### src/rtl/cam_ctrl.sv
// Request-level controller for an external CAM: owns the valid bitmap and occupancy count,
// sequences search/write/read pulses and returns one status response per request.
module cam_ctrl #(
    parameter int WIDTH      = 32,
    parameter int ADDR_WIDTH = 5
) (
    input  logic                  clk_i,
    input  logic                  rst_i,
    input  logic                  req_valid_i,
    output logic                  req_ready_o,
    input  logic [1:0]            req_op_i,
    input  logic [WIDTH-1:0]      req_key_i,
    input  logic [ADDR_WIDTH-1:0] req_index_i,
    output logic                  rsp_valid_o,
    input  logic                  rsp_ready_i,
    output logic [1:0]            rsp_status_o,
    output logic [ADDR_WIDTH-1:0] rsp_index_o,
    output logic [WIDTH-1:0]      rsp_data_o,
    output logic                  cam_search_enable_o,
    output logic [WIDTH-1:0]      cam_search_data_o,
    input  logic                  cam_search_valid_i,
    input  logic [ADDR_WIDTH-1:0] cam_search_index_i,
    output logic                  cam_write_enable_o,
    output logic [ADDR_WIDTH-1:0] cam_write_index_o,
    output logic [WIDTH-1:0]      cam_write_data_o,
    output logic                  cam_read_enable_o,
    output logic [ADDR_WIDTH-1:0] cam_read_index_o,
    input  logic [WIDTH-1:0]      cam_read_value_i,
    output logic [ADDR_WIDTH:0]   count_o,
    output logic                  full_o
);
    localparam int DEPTH = 2 ** ADDR_WIDTH;

    localparam logic [1:0] OP_LOOKUP = 2'd0;
    localparam logic [1:0] OP_INSERT = 2'd1;
    localparam logic [1:0] OP_DELETE = 2'd2;
    localparam logic [1:0] OP_READ   = 2'd3;

    localparam logic [1:0] ST_OK   = 2'd0;
    localparam logic [1:0] ST_MISS = 2'd1;
    localparam logic [1:0] ST_FULL = 2'd2;
    localparam logic [1:0] ST_DUP  = 2'd3;

    typedef enum logic [2:0] {IDLE, SEARCH, READ, EVAL, WRITE, RESP} state_t;

    state_t                  state_reg, state_next;
    logic [1:0]              op_reg;
    logic [WIDTH-1:0]        key_reg;
    logic [ADDR_WIDTH-1:0]   index_reg;
    logic [ADDR_WIDTH-1:0]   target_reg;
    logic [DEPTH-1:0]        bitmap_reg;
    logic [ADDR_WIDTH:0]     count_reg;
    logic [1:0]              status_reg;
    logic [ADDR_WIDTH-1:0]   rsp_index_reg;
    logic [WIDTH-1:0]        rsp_data_reg;

    logic                    hit, vhit, free_found;
    logic [ADDR_WIDTH-1:0]   free_index;

    assign hit  = cam_search_valid_i;
    assign vhit = hit & bitmap_reg[cam_search_index_i];

    // Descending scan so the last assignment wins: lowest clear bitmap bit.
    always_comb begin
        free_found = 1'b0;
        free_index = '0;
        for (int i = DEPTH - 1; i >= 0; i--) begin
            if (!bitmap_reg[i]) begin
                free_found = 1'b1;
                free_index = i[ADDR_WIDTH-1:0];
            end
        end
    end

    always_ff @(posedge clk_i or posedge rst_i) begin
        if (rst_i) state_reg <= IDLE;
        else       state_reg <= state_next;
    end

    always_comb begin
        state_next          = state_reg;
        cam_search_enable_o = 1'b0;
        cam_write_enable_o  = 1'b0;
        cam_read_enable_o   = 1'b0;
        case (state_reg)
            IDLE:   if (req_valid_i) state_next = (req_op_i == OP_READ) ? READ : SEARCH;
            SEARCH: begin cam_search_enable_o = 1'b1; state_next = EVAL; end
            READ:   begin cam_read_enable_o = 1'b1; state_next = EVAL; end
            EVAL: begin
                if (op_reg == OP_INSERT && !vhit && (hit || free_found)) state_next = WRITE;
                else                                                      state_next = RESP;
            end
            WRITE:  begin cam_write_enable_o = 1'b1; state_next = RESP; end
            RESP:   if (rsp_ready_i) state_next = IDLE;
            default: state_next = IDLE;
        endcase
    end

    always_ff @(posedge clk_i or posedge rst_i) begin
        if (rst_i) begin
            op_reg        <= '0;
            key_reg       <= '0;
            index_reg     <= '0;
            target_reg    <= '0;
            bitmap_reg    <= '0;
            count_reg     <= '0;
            status_reg    <= '0;
            rsp_index_reg <= '0;
            rsp_data_reg  <= '0;
        end else begin
            case (state_reg)
                IDLE: if (req_valid_i) begin
                    op_reg    <= req_op_i;
                    key_reg   <= req_key_i;
                    index_reg <= req_index_i;
                end
                EVAL: begin
                    rsp_data_reg <= '0;
                    case (op_reg)
                        OP_LOOKUP, OP_DELETE: begin
                            status_reg    <= vhit ? ST_OK : ST_MISS;
                            rsp_index_reg <= vhit ? cam_search_index_i : '0;
                            if (vhit && op_reg == OP_DELETE) begin
                                bitmap_reg[cam_search_index_i] <= 1'b0;
                                count_reg <= count_reg - (ADDR_WIDTH+1)'(1);
                            end
                        end
                        OP_INSERT: begin
                            // A stale match is reused so the key stays at its lowest CAM index.
                            if (vhit) begin
                                status_reg    <= ST_DUP;
                                rsp_index_reg <= cam_search_index_i;
                            end else if (hit) begin
                                target_reg <= cam_search_index_i;
                            end else if (free_found) begin
                                target_reg <= free_index;
                            end else begin
                                status_reg    <= ST_FULL;
                                rsp_index_reg <= '0;
                            end
                        end
                        default: begin
                            status_reg    <= bitmap_reg[index_reg] ? ST_OK : ST_MISS;
                            rsp_index_reg <= bitmap_reg[index_reg] ? index_reg : '0;
                            rsp_data_reg  <= bitmap_reg[index_reg] ? cam_read_value_i : '0;
                        end
                    endcase
                end
                WRITE: begin
                    bitmap_reg[target_reg] <= 1'b1;
                    count_reg     <= count_reg + (ADDR_WIDTH+1)'(1);
                    status_reg    <= ST_OK;
                    rsp_index_reg <= target_reg;
                    rsp_data_reg  <= '0;
                end
                default: ;
            endcase
        end
    end

    assign req_ready_o       = (state_reg == IDLE) && !rst_i;
    assign rsp_valid_o       = (state_reg == RESP);
    assign rsp_status_o      = status_reg;
    assign rsp_index_o       = rsp_index_reg;
    assign rsp_data_o        = rsp_data_reg;
    assign cam_search_data_o = key_reg;
    assign cam_write_index_o = target_reg;
    assign cam_write_data_o  = key_reg;
    assign cam_read_index_o  = index_reg;
    assign count_o           = count_reg;
    assign full_o            = (count_reg == (ADDR_WIDTH+1)'(DEPTH));
endmodule
### config.mk
export PLATFORM = ihp-sg13g2
export DESIGN_NAME = cam_ctrl
export DESIGN_NICKNAME = d
export VERILOG_FILES = /design/src/rtl/cam_ctrl.sv
export SDC_FILE = /design/constraint.sdc
export NUM_CORES = 1
export LEC_CHECK = 0
export ABC_CLOCK_PERIOD_IN_PS = 3000
export BUFFER_PORTS_ARGS = -buffer_cell sg13g2_buf_2
export CAP_MARGIN = 20
export CORE_UTILIZATION = 31
export CTS_CLUSTER_SIZE = 4
export DETAILED_ROUTE_END_ITERATION = 10
export REMOVE_ABC_BUFFERS = 1
export SLEW_MARGIN = 0
export SYNTH_ARGS = -nofsm -noshare
export SYNTH_HDL_FRONTEND = slang
export SYNTH_SLANG_ARGS = --single-unit
### constraint.sdc
create_clock -name clk_i -period 3 [get_ports clk_i]
set_input_delay 0 -clock clk_i [delete_from_list [all_inputs] [get_ports clk_i]]
set_output_delay 0 -clock clk_i [all_outputs]
set_load 0.03 [all_outputs]
### ihp-sg13g2_excerpts/config.mk
# Excerpt of ihp-sg13g2/config.mk
# The design's config.mk overrides what is set with ?=.
export DONT_USE_CELLS += \
sg13g2_lgcp_1 \
sg13g2_sighold \
sg13g2_slgcp_1 \
sg13g2_dfrbp_2
export IO_PLACER_V ?= Metal2
export IO_PLACER_H ?= Metal3
export CORE_MARGIN ?= 17.5
export PLACE_DENSITY ?= 0.65
export MIN_ROUTING_LAYER    ?= Metal2
export MAX_ROUTING_LAYER    ?= Metal5
### ihp-sg13g2_excerpts/tech.lef
# Excerpt of ihp-sg13g2/lef/sg13g2_tech.lef
LAYER Metal1
  TYPE ROUTING ;
  DIRECTION HORIZONTAL ;
  PITCH 0.42 ;
  WIDTH 0.16 ;
END Metal1
LAYER Metal2
  TYPE ROUTING ;
  DIRECTION VERTICAL ;
  PITCH 0.48 ;
  WIDTH 0.20 ;
END Metal2
LAYER Metal3
  TYPE ROUTING ;
  DIRECTION HORIZONTAL ;
  PITCH 0.42 ;
  WIDTH 0.20 ;
END Metal3
LAYER Metal4
  TYPE ROUTING ;
  DIRECTION VERTICAL ;
  PITCH 0.48 ;
  WIDTH 0.20 ;
END Metal4
LAYER Metal5
  TYPE ROUTING ;
  DIRECTION HORIZONTAL ;
  PITCH 0.42 ;
  WIDTH 0.20 ;
END Metal5
# Excerpt of ihp-sg13g2/lef/sg13g2_stdcell.lef
SITE CoreSite
  CLASS CORE ;
  SIZE 0.48 BY 3.78 ;
END CoreSite
### ihp-sg13g2_excerpts/setRC.tcl
# Excerpt of ihp-sg13g2/setRC.tcl
# kohm/um and pF/um, for estimates until the routed wires are extracted.
set_layer_rc -layer Metal2 -resistance 2.53519E-03 -capacitance 1.69121E-04
set_layer_rc -layer Metal3 -resistance 1.54329E-03 -capacitance 1.82832E-04
set_layer_rc -layer Metal4 -resistance 6.31424E-04 -capacitance 1.66454E-04
set_layer_rc -layer Metal5 -resistance 6.84051E-04 -capacitance 8.57431E-05
set_wire_rc -signal -resistance 2.07259E-03 -capacitance 1.73072E-04
set_wire_rc -clock -resistance 2.48603E-03 -capacitance 1.44812E-04
### ihp-sg13g2_excerpts/cells.lib
/* Parts of the Liberty data used for synthesis and timing (excerpt, values as in the source). It
   holds, for a selection of cell families, the type with the most total area after synthesis (run
   1). It also covers part of the worst setup path after synthesis (run 1). Delay tables are given
   for some arcs of that path, cut to the rows and columns near its slews and loads. Everything else
   is left out. */
/* ihp-sg13g2/lib/sg13g2_stdcell_typ_1p20V_25C.lib */
library (sg13g2_stdcell_typ_1p20V_25C) {
  delay_model : table_lookup;
  capacitive_load_unit (1,pf);
  leakage_power_unit : "1pW";
  time_unit : "1ns";
  voltage_unit : "1V";
  input_threshold_pct_fall : 50;
  input_threshold_pct_rise : 50;
  nom_temperature : 25;
  nom_voltage : 1.2;
  output_threshold_pct_fall : 50;
  output_threshold_pct_rise : 50;
  slew_lower_threshold_pct_fall : 20;
  slew_lower_threshold_pct_rise : 20;
  slew_upper_threshold_pct_fall : 80;
  slew_upper_threshold_pct_rise : 80;
  operating_conditions (sg13g2_stdcell_typ_1p20V_25C) {
    process : 1;
    temperature : 25;
    voltage : 1.2;
  }
  lu_table_template (TIMING_DELAY_7x7ds1) {
    variable_1 : input_net_transition;
    variable_2 : total_output_net_capacitance;
  }
  cell (sg13g2_and2_1) {
    area : 9.072;
    pin (X) {
      direction : "output";
      function : "(A*B)";
      max_capacitance : 0.3;
      timing () {
        related_pin : "A";
        timing_sense : positive_unate;
        timing_type : combinational;
        cell_rise (TIMING_DELAY_7x7ds1) {
          index_1 ("1.263, 2.5074");
          index_2 ("0.001, 0.0234, 0.039, 0.0648");
          values ( \
            "0.24278, 0.336912, 0.380839, 0.4522", \
            "0.314294, 0.430414, 0.478318, 0.550556" \
          );
        }
      }
    }
    pin (A) {
      direction : "input";
      capacitance : 0.00254256;
      rise_capacitance : 0.00254437;
      fall_capacitance : 0.00254074;
    }
    pin (B) {
      direction : "input";
      capacitance : 0.00253612;
      rise_capacitance : 0.0025895;
      fall_capacitance : 0.00248274;
    }
  }
  cell (sg13g2_dfrbpq_1) {
    area : 48.9888;
    cell_leakage_power : 510.516;
    pin (Q) {
      direction : "output";
      function : "IQ";
      max_capacitance : 0.3;
    }
    pin (CLK) {
      direction : "input";
      capacitance : 0.00276968;
      rise_capacitance : 0.00296935;
      fall_capacitance : 0.00253673;
    }
    pin (D) {
      direction : "input";
      capacitance : 0.00141962;
      rise_capacitance : 0.00140953;
      fall_capacitance : 0.00142972;
    }
    pin (RESET_B) {
      direction : "input";
      capacitance : 0.00508666;
      rise_capacitance : 0.00509659;
      fall_capacitance : 0.00507838;
    }
    ff (IQ,IQN) {
      clear : "RESET_B'";
      clocked_on : "CLK";
      next_state : "D";
    }
  }
  cell (sg13g2_inv_1) {
    area : 5.4432;
    pin (Y) {
      direction : "output";
      function : "!(A)";
      max_capacitance : 0.3;
      timing () {
        related_pin : "A";
        timing_sense : negative_unate;
        timing_type : combinational;
        cell_rise (TIMING_DELAY_7x7ds1) {
          index_1 ("0.0186, 0.0966");
          index_2 ("0.108, 0.18, 0.3");
          values ( \
            "0.318905, 0.518173, 0.849492", \
            "0.363448, 0.563548, 0.894211" \
          );
        }
      }
    }
    pin (A) {
      direction : "input";
      capacitance : 0.00286745;
      rise_capacitance : 0.0029192;
      fall_capacitance : 0.00281571;
    }
  }
  cell (sg13g2_mux2_1) {
    area : 18.144;
    cell_leakage_power : 246.339;
    pin (X) {
      direction : "output";
      function : "(!S*A0)+(S*A1)";
      max_capacitance : 0.3;
    }
    pin (A0) {
      direction : "input";
      capacitance : 0.00278055;
      rise_capacitance : 0.00282301;
      fall_capacitance : 0.00273808;
    }
    pin (A1) {
      direction : "input";
      capacitance : 0.00288461;
      rise_capacitance : 0.0029269;
      fall_capacitance : 0.00284232;
    }
    pin (S) {
      direction : "input";
      capacitance : 0.00505031;
      rise_capacitance : 0.00509659;
      fall_capacitance : 0.00500403;
    }
  }
  cell (sg13g2_o21ai_1) {
    area : 9.072;
    cell_leakage_power : 126.64;
    pin (Y) {
      direction : "output";
      function : "!((A1+A2)*B1)";
      max_capacitance : 0.3;
    }
    pin (A1) {
      direction : "input";
      capacitance : 0.00337155;
      rise_capacitance : 0.00346418;
      fall_capacitance : 0.00327892;
    }
    pin (A2) {
      direction : "input";
      capacitance : 0.0033406;
      rise_capacitance : 0.00352754;
      fall_capacitance : 0.00315366;
    }
    pin (B1) {
      direction : "input";
      capacitance : 0.00320963;
      rise_capacitance : 0.00329962;
      fall_capacitance : 0.00311964;
    }
  }
}
# ---- Yosys cells after proc, flatten, opt, wreduce, memory -nomap -nowiden
# Cells that the tools add are included.
dict set report word_totals {
  inputBits 81
  latch_bits 0
  mem_bits_ro 0
  ramBits 0
  memories 0
  ff_bits 124
  output_inout_bits 125
}
dict set report op_classes {
  muxes 105
  add_sub_neg 2
  n_shift 0
  multipliers 0
  order_cmp 5
  n_eq_ne 15
  bitwise_logic 5
  div 0
  n_reduce_logical 21
}
# op n
set op_table {}
lappend op_table {{$mux 5} 39}
lappend op_table {{$mux 32} 4}
lappend op_table {{$pmux 32 s2} 2}
lappend op_table {{$mux 1} 42}
lappend op_table {{$and 32x32->32} 1}
lappend op_table {{$not 32->32} 1}
lappend op_table {{$or 32x32->32} 1}
lappend op_table {{$pmux 5 s2} 2}
lappend op_table {{$lt 5x6->1 const B} 3}
lappend op_table {{$pmux 3 s5} 1}
lappend op_table {{$mux 6} 2}
lappend op_table {{$pmux 6 s2} 1}
lappend op_table {{$bmux 1 s5} 2}
lappend op_table {{$demux 1 s5} 2}
lappend op_table {{$ge 5x1->1 const B} 2}
lappend op_table {{$mux 2} 4}
lappend op_table {{$ne 4x4->1 const B} 2}
lappend op_table {{$pmux 2 s2} 2}
lappend op_table {{$add 6x1->6 const B} 1}
lappend op_table {{$eq 3x2->1 const B} 2}
lappend op_table {{$eq 3x3->1 const B} 2}
lappend op_table {{$eq 6x6->1 const B} 1}
lappend op_table {{$logic_and 1x1->1} 6}
lappend op_table {{$mux 3} 2}
lappend op_table {{18 further kinds} 26}

# ---- Depth between registers and ports, before layout
# Gate-level depths: netlist (run 1).
dict set report depth {
  ltp_word 37
  mapped_depth 11
}

# ---- Least setup slack after synthesis (run 1)
# OpenSTA, ideal clock, no wires.
dict set report synth_timing {
  kind {input to output}
  from {input port rst_i}
  to {output port req_ready_o}
  t_required_ps 3000
  path_slack_ps 783
  n_path_buf 0
  arrival_time_ps 2217
  cell_stages 2
  path_cell_list {inv_1 and2_1}
}
dict set report synth_via {
  elab_chain_len 2
}
# item line
set synth_rtl {}
lappend synth_rtl {{start: declaration} 8} ;# input logic rst_i,
lappend synth_rtl {{$logic_not 1->1} 161} ;# assign req_ready_o = (state_reg == IDLE) && !rst_i;
lappend synth_rtl {{$logic_and 1x1->1} 161}
lappend synth_rtl {{end: declaration} 10} ;# output logic req_ready_o,
# No other way between the ends.

# ---- Worst setup path after layout (run 1)
dict set report layout_timing {
  from {register index_reg[0], in the netlist cam_read_index_o[0]}
  to {register rsp_data_reg[25], in the netlist rsp_data_o[25]}
}
dict set report layout_via {
  elab_chain_len 5
}
# item line
set layout_rtl {}
lappend layout_rtl {{start: declaration} 49} ;# logic [ADDR_WIDTH-1:0] index_reg;
lappend layout_rtl {{start signal: assignment} 115} ;# index_reg <= req_index_i;
lappend layout_rtl {{$bmux 1 s5} 145} ;# rsp_data_reg <= bitmap_reg[index_reg] ? cam_read_value_i : '0;
lappend layout_rtl {{$mux 1 (not written as such)} 145}
lappend layout_rtl {{$mux 32} 145}
lappend layout_rtl {{$mux 32} 119} ;# case (op_reg)
lappend layout_rtl {{$pmux 32 s2} 111} ;# case (state_reg)
lappend layout_rtl {{end signal: assignment} 145}
lappend layout_rtl {{end: declaration} 55} ;# logic [WIDTH-1:0] rsp_data_reg;
# No other way between the ends. The select of a mux whose other input is x is not followed.
# A chain may end at the register's enable or synchronous reset.

# ---- The excerpt's cells in the synthesized netlist (run 1)
# lib_cell n area_um2
set synth_cell_usage {}
lappend synth_cell_usage {dfrbpq_1 124 6074.6}
lappend synth_cell_usage {mux2_1 70 1270.1}
lappend synth_cell_usage {o21ai_1 78 707.6}
lappend synth_cell_usage {inv_1 56 304.8}
lappend synth_cell_usage {and2_1 21 190.5}
lappend synth_cell_usage {{other types (30)} 423 4434.1}
lappend synth_cell_usage {total 772 12981.7}

# ---- Worst setup path after synthesis (run 1), arc by arc
# OpenSTA, ideal clock, no wires.
dict set report synth_path_start {
  kind {input to output}
  input_arrival_ns 0.0000
}
# lib_cell pins edges input_slew_ns output_load_pF arc_delay_ns
set synth_path_arcs {}
lappend synth_path_arcs {inv_1 {A to Y} {fall to rise} 0.0000 0.6345 1.7629}
lappend synth_path_arcs {and2_1 {A to X} {rise to rise} 2.5557 0.0300 0.4544}
dict set report synth_capture {
  arrival_time_ns 2.2172
  t_required_ns 3.0000
  path_slack_ns 0.7828
}

==> out/results.ini, run 1 <==
[sta]
period_share_pct=70.2
hold_violations=0
tightest_slew_ns=0.455
setup_viol=0
fin_crit_ns=2.11
drv_fanout=1
max_slew_margin_pct=81.8
finalClockSkew_ns=0.00805
worst_slack_ns=0.894
holdWs_ns=0.0489
fmax_mhz=475
finalSetupTns_ns=0
rsz0062_at_grt=no
slew_viol_final=0

[finish]
fin_cells=1053
fillers=2454
drive_gt1_share_pct=24.9
nNetsFinal=1132
syn_to_final_growth_pct=29.7
diodes=0

[route]
wirelength_mm=32.4
wl_metal3_mm=13.7
wl_per_cell_um=30.8
ant_nets=0
via_per_inst=6.08
drc_errors=0
dr_total_vias=6406
wl_metal4_mm=1.45
firstDrtPassIters=4
drtIter0Drc=431
wl_metal2_mm=17.2

[setup_path]
cp-start-kind=flop
cp.arrival_ns=2.34
critical_path_buf_inv_count=3
path_cells=buf_1 > mux4_1 > mux2_1 > a21o_1 > or3_1 > nand2_2 > buf_1 > buf_1 > o21ai_1
path_common_cell=buf_1
crit_type=flop to flop
cp-end-kind=flop
cp.required_ns=3.24
cp_slowest_stage_delay_ns=0.30
cpLargestDelayFamily=buffers and inverters
worstPathMaxFanout=8
slowest_stage=buf_1

[placed_design]
place_inst=922
port_buffers=205
place_congestion=0.596
dp_hpwl_mm=23.9
pre_cts_slack_ns=0.896

[logic_synthesis]
synth_cells=772
syn-cell-area_um2=13000
synthDistinctLibCells=35
synth.area.top_cells=dfrbpq_1 47%, mux2_1 9.8%, o21ai_1 5.5%
yosys_register_bits=124
synth_warnings=1
synth_ff_type=dfrbpq_1
yosysTopAreaCell=dfrbpq_1
syn_area_per_cell_um2=16.8
synth_top_area_share_pct=46.8
seq_area_frac_synth_pct=46.8

[global_routing]
grt_use_total_pct=7.48
grt_first_pass_wirelength_mm=48.9
antenna_found_initial=0
grt_max_degree=17
grt_pass1_vias=6742
grt-ovfl-total=0

[clock_tree]
clock_path_buffers=3
clk_pin_slew_ns=0.02
htreeDepth=5
root_buffer=buf_8
cts_sinks=124
postCtsSetupRepairBufs=0
clkLatencyLatePin_ns=0.37
cts_tree=built
cts_buffers=49

[floorplanning]
core_um2=40900
num_io_pins=206
rows=53
initial_core_util_pct=31.8
die_x_um=240
die_area_um2=57400
die_h_um=240
tap_cells=0

[power]
p_per_area_nw_per_um2=486
power_mw=8.18
leakagePower_nw=1650
peakVddDrop_uv=5990

[status]
outcome=finished, violations left
violations=fanout limit

[run]
maxCapViolCount=0

[hold_path]
min-delay-path-class=input port to flop

==> logic make-up (layout without fill, tap and decap cells) <==
| family | count (synthesis) | in the layout | share of synthesized area (%) |
|---|---|---|---|
| compound gates | 153 | 153 | 12.3 |
| flops | 124 | 124 | 46.8 |
| buf+inv | 174 | 455 | 12.1 |
| mux | 76 | 76 | 11.5 |
| xor+xnor | 4 | 4 | 0.447 |
| simple gates | 241 | 241 | 16.8 |
==> cell usage in the layout (no fill, tap or decap), types with 12 or more instances in the layout <==
cell type and count:
nor3_1 13, nand3b_1 12, nand2b_1 17, buf_2 206, a21o_1 44, buf_8 33, dfrbpq_1 124, mux2_1 70
dlygate4sd3_1 78, buf_1 62, a21oi_1 16, nand2_1 88, inv_1 60, buf_16 16, and2_1 21, o21ai_1 78
nand3_1 21, nand4_1 15
==> cell usage after synthesis (7+ instances only) <==
| cell | count |
|---|---|
| and4_1 | 7 |
| inv_1 | 56 |
| dfrbpq_1 | 124 |
| o21ai_1 | 78 |
| buf_1 | 62 |
| nand2_1 | 88 |
| nor4_1 | 8 |
| and2_1 | 21 |
| nor2b_1 | 10 |
| nand3b_1 | 12 |
| mux2_1 | 70 |
| buf_8 | 11 |
| buf_2 | 29 |
| nand2b_1 | 17 |
| nor2_1 | 11 |
| buf_4 | 14 |
| nand4_1 | 15 |
| nor3_1 | 13 |
| a21oi_1 | 16 |
| a21o_1 | 44 |
| a22oi_1 | 9 |
| nand3_1 | 21 |
==> routing by layer <==
metal / track usage (%) / up-vias / share of wire, %
Metal1: - / 3229 / -
Metal2: 19.5 / 2973 / 53
Metal3: 11.3 / 200 / 42
Metal4: 0.0988 / 4 / 4.5
Metal5: 0 / - / 0.092
==> stage by stage <==
| stage | cell area, µm² | utilization (%) |
|---|---|---|
| final | 16800 | 41.2 |
| after global routing | 16800 | 41.2 |
| after CTS | 16800 | 41.2 |
| after floorplan | 11700 | - |
| after global placement | 14000 | 34.3 |
| after detailed placement | 14000 | 34.3 |
==> tightest hold or removal path: stages <==
cell and delay (ns):
buf_2 0.09, nand2_1 0.09, nand2_1 0.07, o21ai_1 0.04, a21o_1 0.06
==> worst paths after layout <==
kind / cells past startpoint / slack, ns / start / end
min: 5 / 0.05 / cam_search_index_i[2] / bitmap_reg[12]
max in group asynchronous: 7 / 1.73 / rst_i / cam_search_data_o[31]
max reg2reg: 9 / 0.89 / cam_read_index_o[0] / rsp_data_o[25]
min in group asynchronous: 3 / 0.40 / rst_i / rsp_data_o[25]
min reg2reg: 2 / 0.28 / rsp_data_o[23] / rsp_data_o[23]
max: 9 / 0.89 / cam_read_index_o[0] / rsp_data_o[25]
==> area by class of cell <==
| type | instances | area [µm²] | share of cell area [%] |
|---|---|---|---|
| clock buffers | 49 | 1500 | 8.94 |
| clock inverters | 4 | 21.8 | 0.129 |
| inverters | 56 | 305 | 1.81 |
| repair buffers | 346 | 3590 | 21.3 |
| flip-flops and latches | 124 | 6070 | 36.1 |
| multi-input cells | 474 | 5340 | 31.7 |
==> report_power, final <==
part | switching, mW | internal (mW)
clock network | 0.649 | 1.58
registers | 0.308 | 3.01
logic | 1.58 | 1.05
==> timing repair <==
action | CTS | global route
hold buffers | 78 | 0
resized for setup | 0 | 0
endpoints found under the hold margin | 79 | 0
setup endpoints to repair | 0 | 0
(Power assumes the default switching activity.)
==> inputs of run 2 (changes only) <==
Settings changed: ABC_AREA set to 1, ABC_CLOCK_PERIOD_IN_PS 3000 to 1800.
Clock period 3 ns to 1.8 ns, I/O delays scaled along.
==> out/results.ini, run 2 <==
[status]
outcome=finished, violations left
violations=fanout limit

[floorplanning]
rows=52
tap_cells=0
die_x_um=235
num_io_pins=206
die_area_um2=55200
core_um2=39200
initial_core_util_pct=31.6
die_h_um=235

[finish]
final_cell_mix=217 x buf_2, 121 x dfrbpq_1, 114 x o21ai_1
final_common_cell=buf_2
nNetsFinal=1245
drive_gt1_share_pct=28.9
syn_to_final_growth_pct=38.1
fin_cells=1166
fillers=2332
diodes=0

[sta]
slew_viol_final=0
finalSetupTns_ns=0
fin_crit_ns=1.68
hold_violations=0
finalClockSkew_ns=0.00808
max_slew_margin_pct=82.3
rsz0062_at_grt=yes
fmax_mhz=595
drv_fanout=1
setup_viol=0
period_share_pct=93.4
holdWs_ns=0.0257
tightest_slew_ns=0.444

[power]
power_mw=14.8
leakagePower_nw=1520
p_per_area_nw_per_um2=863
peakVddDrop_uv=15300

[route]
firstDrtPassIters=5
dr_total_vias=6949
ant_nets=0
wirelength_mm=33.5
drtIter0Drc=478
drc_errors=0
via_per_inst=5.96
wl_per_cell_um=28.7

[setup_path]
cp-end-kind=flop
r2r_end=cam_write_index_o[0]
r2r-start=bitmap_reg[31]
ff2ff_path_depth=33
worstPathMaxFanout=4
critical_path_buf_inv_count=1
cp-start-kind=flop
path_common_cell=nand2_2
crit_type=flop to flop
cp_slowest_stage_delay_ns=0.20
slowest_stage=dfrbpq_2
cp.arrival_ns=1.93
cpLargestDelayFamily=simple AND/OR/NAND/NOR gates
cp.required_ns=2.05
ff2ff_setup_slack_ns=0.12

[logic_synthesis]
syn-cell-area_um2=12400
yosys.area_share.simple_pct=19.0
yosys_register_bits=124
muxShareOfSynthArea_pct=4.83
synth_ff_type=dfrbpq_1
seq_area_frac_synth_pct=49.0
yosysTopAreaCell=dfrbpq_1
syn_area_per_cell_um2=15.3
synthTopCellsByCount=124 x dfrbpq_1, 114 x o21ai_1, 92 x inv_1
synthDistinctLibCells=31
synth_compound_area_share_pct=15.6
synth_cells=809
synth_top_area_share_pct=49.0
synth.area.top_cells=dfrbpq_1 49%, o21ai_1 8.3%, nand2_1 4.9%
synth.most_common_cell=dfrbpq_1
synth_comb_area_leader=simple AND/OR/NAND/NOR gates
synth_xor_area_share_pct=1.05
synth_warnings=1

[clock_tree]
cts_sinks=124
clkLatencyLatePin_ns=0.37
clk_pin_slew_ns=0.03
cts_buffers=49
clock_path_buffers=3
root_buffer=buf_8
htreeDepth=5
cts_tree=built

[placed_design]
port_buffers=205
place_inst=1028
dp_hpwl_mm=25.0
place_congestion=0.600

[global_routing]
grt_use_total_pct=8.04
grt_pass1_vias=7156
grt_max_degree=17
grt-ovfl-total=0
antenna_found_initial=0
grt_first_pass_wirelength_mm=51.1

[hold_path]
min-delay-path-class=input port to flop
min_to=bitmap_reg[1]
min_from=cam_search_index_i[0]
hold_depth=4

[run]
maxCapViolCount=0

-- run 2: cell count changes after synthesis, sizes merged, moves of 11 or more --
cell,delta
o21ai,+36
inv,+47
nand4,-11
a21o,-43
a22oi,+17
buf,-46
and2,-20
nand3,+33
nor2,+32
nand2,+31
a21oi,+41
mux2,-37
-- run 2: worst max-delay path by stage --
| stage | start | end | cells past startpoint |
|---|---|---|---|
| finish | bitmap_reg[31] | cam_write_index_o[0] | 33 |
| global route | bitmap_reg[31] | cam_write_index_o[0] | 33 |
| CTS | cam_read_index_o[0] | rsp_data_o[23] | 12 |
| detailed placement | cam_read_index_o[0] | rsp_data_o[8] | 12 |
| global placement | cam_search_index_i[0] | bitmap_reg[6] | 15 |
| floorplan | rst_i | bitmap_reg[0] | 1 |
-- run 2: metal layers --
metal   global-route usage [%]  wire length, µm  share of wire [%]
Metal3                    13.2            15200                 45
Metal5                       0               29              0.087
Metal4                   0.276             1390                4.1
Metal2                    19.3            16900                 50
-- run 2: stage by stage --
stage	worst slack, ns	utilization [%]	cell area [µm²]
finish	0.118	43.6	17100
global route	-0.00243	43.6	17100
CTS	0.0814	43.5	17100
detailed placement	0.0640	36.3	14200
global placement	0.0862	36.3	14200
floorplan	-0.530	-	11700
-- run 2: cell type report --
type	instances	area [µm²]	share of cell area, %
clock buffer	49	1500	8.78
clock inverter	4	21.8	0.127
inverter	103	597	3.49
multi-input combinational	510	5030	29.4
sequential	124	6080	35.5
timing repair buffer	376	3890	22.7
-- run 2: cells by family (layout without fill, tap and decap cells) --
group / count (synthesis) / in the layout
mux: 33 / 33
simple gates: 264 / 264
xor+xnor: 9 / 9
buf+inv: 175 / 532
compound gates: 204 / 204
flops: 124 / 124
-- run 2: tightest hold or removal path: cells and delay by family --
family	cells	cell delay [ns]
compound gates	2	0.16
buf+inv	1	0.09
simple gates	1	0.08
-- run 2: what timing repair did --
item | in CTS | in global routing
endpoints found under the hold margin | 78 | 0
hold buffers | 80 | 0
setup buffers | 0 | 5
endpoints found under the setup margin | 0 | 33
gates resized for setup | 0 | 5
-- run 2: power by group --
group / switching [mW] / total, mW / internal [mW]
Sequential: 0.749 / 6.14 / 5.39
Clock: 1.05 / 3.69 / 2.64
Combinational: 3.11 / 4.94 / 1.83
